$ cat config.mk
export PLATFORM = ihp-sg13g2
export DESIGN_NAME = memdatos_sync
export DESIGN_NICKNAME = d
export VERILOG_FILES = /design/src/rtl/memdatos_pkg.sv /design/src/rtl/memdatos_lane_align.sv /design/src/rtl/memdatos_sync.sv
export SDC_FILE = /design/constraint.sdc
export NUM_CORES = 2
export LEC_CHECK = 0
export BUFFER_PORTS_ARGS = -buffer_cell sg13g2_buf_4
export CAP_MARGIN = 0
export CORE_AREA = 25 25 1033 1036
export DETAILED_ROUTE_END_ITERATION = 10
export DIE_AREA = 0 0 1058 1061
export HOLD_SLACK_MARGIN = 0.03
export PLACE_DENSITY = 0.57
export SLEW_MARGIN = 30
export SYNTH_ARGS = -nofsm -noshare
export SYNTH_HDL_FRONTEND = slang
export SYNTH_SLANG_ARGS = --single-unit
export TNS_END_PERCENT = 5
$ cat constraint.sdc
create_clock -name clk -period 2.1 [get_ports clk]
set_clock_uncertainty 0.1 [all_clocks]
set_input_delay 0.42 -clock clk [delete_from_list [all_inputs] [get_ports clk]]
set_output_delay 0.42 -clock clk [all_outputs]
set_load 0.03 [all_outputs]
$ cat src/rtl/memdatos_pkg.sv
// Shared encodings and helpers for the MEM-stage data memory.
package memdatos_pkg;

  localparam logic [1:0] SZ_BYTE = 2'b00;
  localparam logic [1:0] SZ_HALF = 2'b01;
  localparam logic [1:0] SZ_WORD = 2'b10;

  // Byte-lane write strobes for an access of the given size starting at lane.
  function automatic logic [3:0] lane_mask(input logic [1:0] size, input logic [1:0] lane);
    logic [3:0] mask;
    case (size)
      SZ_BYTE: mask = 4'b0001 << lane;
      SZ_HALF: mask = 4'b0011 << lane;
      SZ_WORD: mask = 4'b1111;
      default: mask = 4'b0000;
    endcase
    return mask;
  endfunction

  function automatic int idx_width(input int depth);
    return $clog2(depth);
  endfunction

endpackage

$ cat src/rtl/memdatos_lane_align.sv
// Load-path extractor: picks the addressed byte/half from a word and extends it.
module memdatos_lane_align
  import memdatos_pkg::*;
(
  input  logic [31:0] word,
  input  logic [1:0]  lane,
  input  logic [1:0]  size,
  input  logic        unsigned_ld,
  output logic [31:0] result
);

  logic [7:0]  byte_val;
  logic [15:0] half_val;

  always_comb begin
    byte_val = word[8*lane +: 8];
    half_val = lane[1] ? word[31:16] : word[15:0];
    case (size)
      SZ_BYTE: result = unsigned_ld ? {24'd0, byte_val} : {{24{byte_val[7]}}, byte_val};
      SZ_HALF: result = unsigned_ld ? {16'd0, half_val} : {{16{half_val[15]}}, half_val};
      default: result = word;
    endcase
  end

endmodule

$ cat src/rtl/memdatos_sync.sv
// Clocked data memory: strobed stores, extended loads with a 1- or 2-cycle read pipeline.
module memdatos_sync
  import memdatos_pkg::*;
#(
  parameter int DATA_W   = 32,
  parameter int DEPTH    = 128,
  parameter int ADDR_W   = 32,
  parameter int READ_LAT = 1
) (
  input  logic              clk,
  input  logic              rst_n,
  input  logic [ADDR_W-1:0] adress,
  input  logic [DATA_W-1:0] writedata,
  input  logic              ewr,
  input  logic              memread,
  input  logic [1:0]        size,
  input  logic              unsigned_ld,
  output logic [DATA_W-1:0] read_data,
  output logic              read_valid,
  output logic              misaligned,
  output logic              out_of_range
);

  localparam int IDX_W = idx_width(DEPTH);

  logic [IDX_W-1:0]  word_idx;
  logic [1:0]        lane;
  logic              misalign_c;
  logic              oor_c;
  logic              err_c;
  logic              wr_en;
  logic              run_reg;
  logic [3:0]        wmask;
  logic [DATA_W-1:0] wdata_rep;
  logic [DATA_W-1:0] rd_word;
  logic [DATA_W-1:0] aligned;

  assign word_idx = adress[IDX_W+1:2];
  assign lane     = adress[1:0];
  assign oor_c    = |adress[ADDR_W-1:IDX_W+2];
  assign err_c    = misalign_c | oor_c;
  assign wmask    = lane_mask(size, lane);
  // run_reg holds off stores on the first edge after reset release.
  assign wr_en    = ewr & ~err_c & run_reg;

  always_comb begin
    case (size)
      SZ_BYTE: begin misalign_c = 1'b0;         wdata_rep = {4{writedata[7:0]}};  end
      SZ_HALF: begin misalign_c = lane[0];      wdata_rep = {2{writedata[15:0]}}; end
      SZ_WORD: begin misalign_c = (lane != 2'd0); wdata_rep = writedata;          end
      default: begin misalign_c = 1'b1;         wdata_rep = writedata;            end
    endcase
  end

  // One narrow array per byte lane so each lane has its own write enable.
  for (genvar gi = 0; gi < 4; gi++) begin : g_lane
    logic [7:0] mem [DEPTH];
    always_ff @(posedge clk) begin
      if (wr_en && wmask[gi])
        mem[word_idx] <= wdata_rep[8*gi +: 8];
    end
    assign rd_word[8*gi +: 8] = mem[word_idx];
  end

  memdatos_lane_align u_align (
    .word        (rd_word),
    .lane        (lane),
    .size        (size),
    .unsigned_ld (unsigned_ld),
    .result      (aligned)
  );

  always_ff @(posedge clk or negedge rst_n) begin
    if (!rst_n) begin
      run_reg      <= 1'b0;
      misaligned   <= 1'b0;
      out_of_range <= 1'b0;
    end else begin
      run_reg      <= 1'b1;
      misaligned   <= (ewr | memread) & misalign_c;
      out_of_range <= (ewr | memread) & oor_c;
    end
  end

  if (READ_LAT == 2) begin : g_lat2
    logic              s1_valid;
    logic              s1_upd;
    logic [DATA_W-1:0] s1_data;
    always_ff @(posedge clk or negedge rst_n) begin
      if (!rst_n) begin
        s1_valid   <= 1'b0;
        s1_upd     <= 1'b0;
        s1_data    <= '0;
        read_valid <= 1'b0;
        read_data  <= '0;
      end else begin
        s1_valid   <= memread;
        s1_upd     <= memread & ~err_c;
        if (memread && !err_c)
          s1_data  <= aligned;
        read_valid <= s1_valid;
        if (s1_upd)
          read_data <= s1_data;
      end
    end
  end else begin : g_lat1
    always_ff @(posedge clk or negedge rst_n) begin
      if (!rst_n) begin
        read_valid <= 1'b0;
        read_data  <= '0;
      end else begin
        read_valid <= memread;
        if (memread && !err_c)
          read_data <= aligned;
      end
    end
  end

endmodule

==> impl_metrics.ini <==
[run_status]
run_status = finished with violations
violations = fanout limit, setup timing

[layout]
num-fill-cells = 58070
drive_above_1_share = 0.1614
largest_reg_flops = 4096
final_nets = 26470
syn2layout_area_growth_pct = 30.64
fin_util = 0.4553
top_register = g_lane.mem
finalInstanceArea_mm2 = 0.4630
largest_registers = g_lane.mem (4096), read_data (32)

[logic_synthesis]
netlist_instances = 18710
synthTopCellsByArea = dfrbpq_1 (57%), o21ai_1 (8.4%), nand2_1 (7.8%), mux2_1 (7.3%), buf_4 (4.1%)
yosys.area.top_type = dfrbpq_1
yosysWarnings = 1
ys_ff_latch = 4132
seq_area_frac_synth = 0.5712
synth.most_common_cell = dfrbpq_1
syn_area_mm2 = 0.3544
synth_cell_type_count = 36
synth_top_area_frac = 0.5712
synth_common_cells = dfrbpq_1 (4,132), nand2_1 (3,827), o21ai_1 (3,291)
avgSynthCellArea_um2 = 18.94
synth-main-ff-cell = dfrbpq_1

[timing]
finalCriticalPeriod_ps = 2771
hold_violations = 0
drv_slew = 0
fin_crit_sh = 1.319
fmax_ghz = 0.3609
rsz0062_at_grt = yes
setup_viol = 410
max_slew.worst_pin.slew_ps = 606.3
tns_ps = -33940
final.setup.worst_slack_ps = -670.7
relSlewSlack = 0.7582
drv_fanout = 4

[global_routing]
grt_usage = 0.1221
grt_max_degree = 17
grt_antenna_before_repair = 45
grt_pass1_vias = 161800
grt_remaining_overflow = 0
grt_pass1_wl_um = 1493000

[route]
drc = 0
vias = 167800
ant_nets = 0
wl_um = 1104000
via_per_inst = 6.350
detail_route.wl_per_cell_um = 41.79
drt-pass1-iter-count = 7
first_iter_violations = 13830

[setup_path]
cp_common_cell = buf_16
crit_buf_inv = 9
r2r_cells = 14
crit_path_cell_trace = buf_16 > buf_16 > buf_16 > and3_2 > buf_16 > buf_16 > buf_1 > buf_8 > buf_1 > a22oi_1 > nand4_1 > a221oi_1 > nand4_1 > buf_4 > mux2_1 > nand2_1 > nand3_1
worstSetupPathType = in2reg
cp_slowest_stage_delay_ps = 480
end_kind = register
slowest_stage = nand4_1
worst_ep_arrival_time_ps = 3130
worstReg2RegStart = g_lane[3].mem[111][7]
start_kind = primary input
r2r_end = read_data[16]
cpLargestDelayFamily = simple AND/OR/NAND/NOR gates
cp_data_required_time_ps = 2460
timing.reg2reg.setup_slack_ps = -470
cp_max_fo = 8

[placement]
place_congestion = 0.5517
place_area_mm2 = 0.4267
dpl.hpwl_um = 884900
portBuffers = 105

[power_and_ir_drop]
p_comb_frac = 0.044
swShare = 0.1638
peakVddDrop_mv = 27.26
p_per_area_mw_per_mm2 = 412.0
seq_power_share = 0.559
clkPwrFrac = 0.397
internal_power_w = 0.1595
p_leak_nw = 38170
switchingPower_w = 0.03125

[floorplan]
fp.dieH_um = 1061
placementRows = 267
die_w_um = 1058
core_mm2 = 1.017
dieArea_mm2 = 1.123
io_pins = 106
n_tap_cell = 0
start_util = 0.3485

[clock_tree]
clock_latency_ps = 620
cts_buffers = 714
clockBufferDepth = 5
tritoncts = built
cts_root_buffer = buf_16
cts.sinks = 4132
h-tree-depth = 7
cts.clk_slew.worst_paths_ps = 20

[flow_run]
max-cap-violations = 0

[min_path]
min_from = g_lane[3].mem[112][2]
whs_path_depth = 2
min_to = g_lane[3].mem[112][2]
hold_class = reg2reg
[worst reg2reg max path: cells and delay by family, from the launching register on]
| kind | cells | stage delay, ps |
|---|---|---|
| buffers and inverters | 5 | 740 |
| DFF | 1 | 180 |
| and+or+nand+nor | 3 | 650 |
| AOI/OAI and AO/OA | 5 | 650 |
| muxes | 1 | 110 |
[repair_timing]
action,in CTS,in global routing
setup buffers,78,29
hold endpoints to repair,218,5
endpoints found under the setup margin,708,177
gates resized for setup,159,65
hold buffers,40,3
pin swaps,76,57
[cells by family (layout without fill, tap and decap cells)]
group / after synthesis / in the layout / synth area share
AO/OA/AOI/OAI: 5105 / 5105 / 0.1416
buffers and inverters: 2264 / 5864 / 0.07744
flip-flops: 4132 / 4132 / 0.5712
other: 1 / 4111 / 0.00002048
multiplexers: 1497 / 1497 / 0.08065
AND/OR/NAND/NOR: 5712 / 5712 / 0.1291
[placed cells by master (no fill, tap or decap), types with 841 or more instances in the layout]
master	instances
a22oi_1	1284
buf_1	1552
buf_16	933
buf_2	841
buf_4	1479
buf_8	945
dfrbpq_1	4130
mux2_1	1422
nand2_1	3823
o21ai_1	3291
tiehi	4097
[power groups by stage]
stage          clock network [W]  logic (W)  registers, W
6_report                  0.0757    0.00841         0.107
5_1_grt                   0.0786    0.00891         0.107
4_1_cts                   0.0755    0.00812         0.107
3_5_place_dp                   0    0.00786         0.107
3_3_place_gp                   0    0.00785         0.107
2_1_floorplan                  0    0.00347         0.108
[through the flow]
step	cells	power, W	hold WS [ps]	worst slack, ps
global placement	25530	0.1153	168.8	-1657
finish	26420	0.1908	176.1	-670.7
detailed placement	25540	0.1154	173.5	-1708
CTS	26380	0.1903	36.12	-474.6
global route	26410	0.1941	55.54	-572.4
floorplan	22810	0.1110	160.4	-12.40
[layer usage]
metal   wire, um  GRT usage  vias up
Metal1         -          -    80160
Metal2    516600     0.2791    80550
Metal3    500400     0.2035     6812
Metal4     81510    0.01108      240
Metal5      5627   0.001305        -
[final cells by class]
| cell class | count | area, um2 | area share |
|---|---|---|---|
| Multi-Input combinational cell | 12310 | 124700 | 0.2693 |
| Timing Repair Buffer | 5074 | 73060 | 0.1578 |
| Clock inverter | 2 | 14.52 | 0.00003135 |
| Inverter | 69 | 391.9 | 0.0008464 |
| Sequential cell | 4132 | 202400 | 0.4372 |
| Antenna cell | 14 | 76.20 | 0.0001646 |
| Clock buffer | 719 | 32610 | 0.07044 |
| Tie cell | 4097 | 29730 | 0.06422 |
[worst max-delay path by stage]
stage,startpoint,end,slack (ps),cells past startpoint
CTS,adress[2],read_data[4],-470,19
global route,adress[2],read_data[0],-570,18
detailed placement,adress[4],read_data[1],-1710,18
finish,adress[2],read_data[4],-670,17
global placement,adress[2],read_data[10],-1660,17
floorplan,adress[2],read_data[9],-10,15
Note: power is estimated with default switching activity, not from simulation.
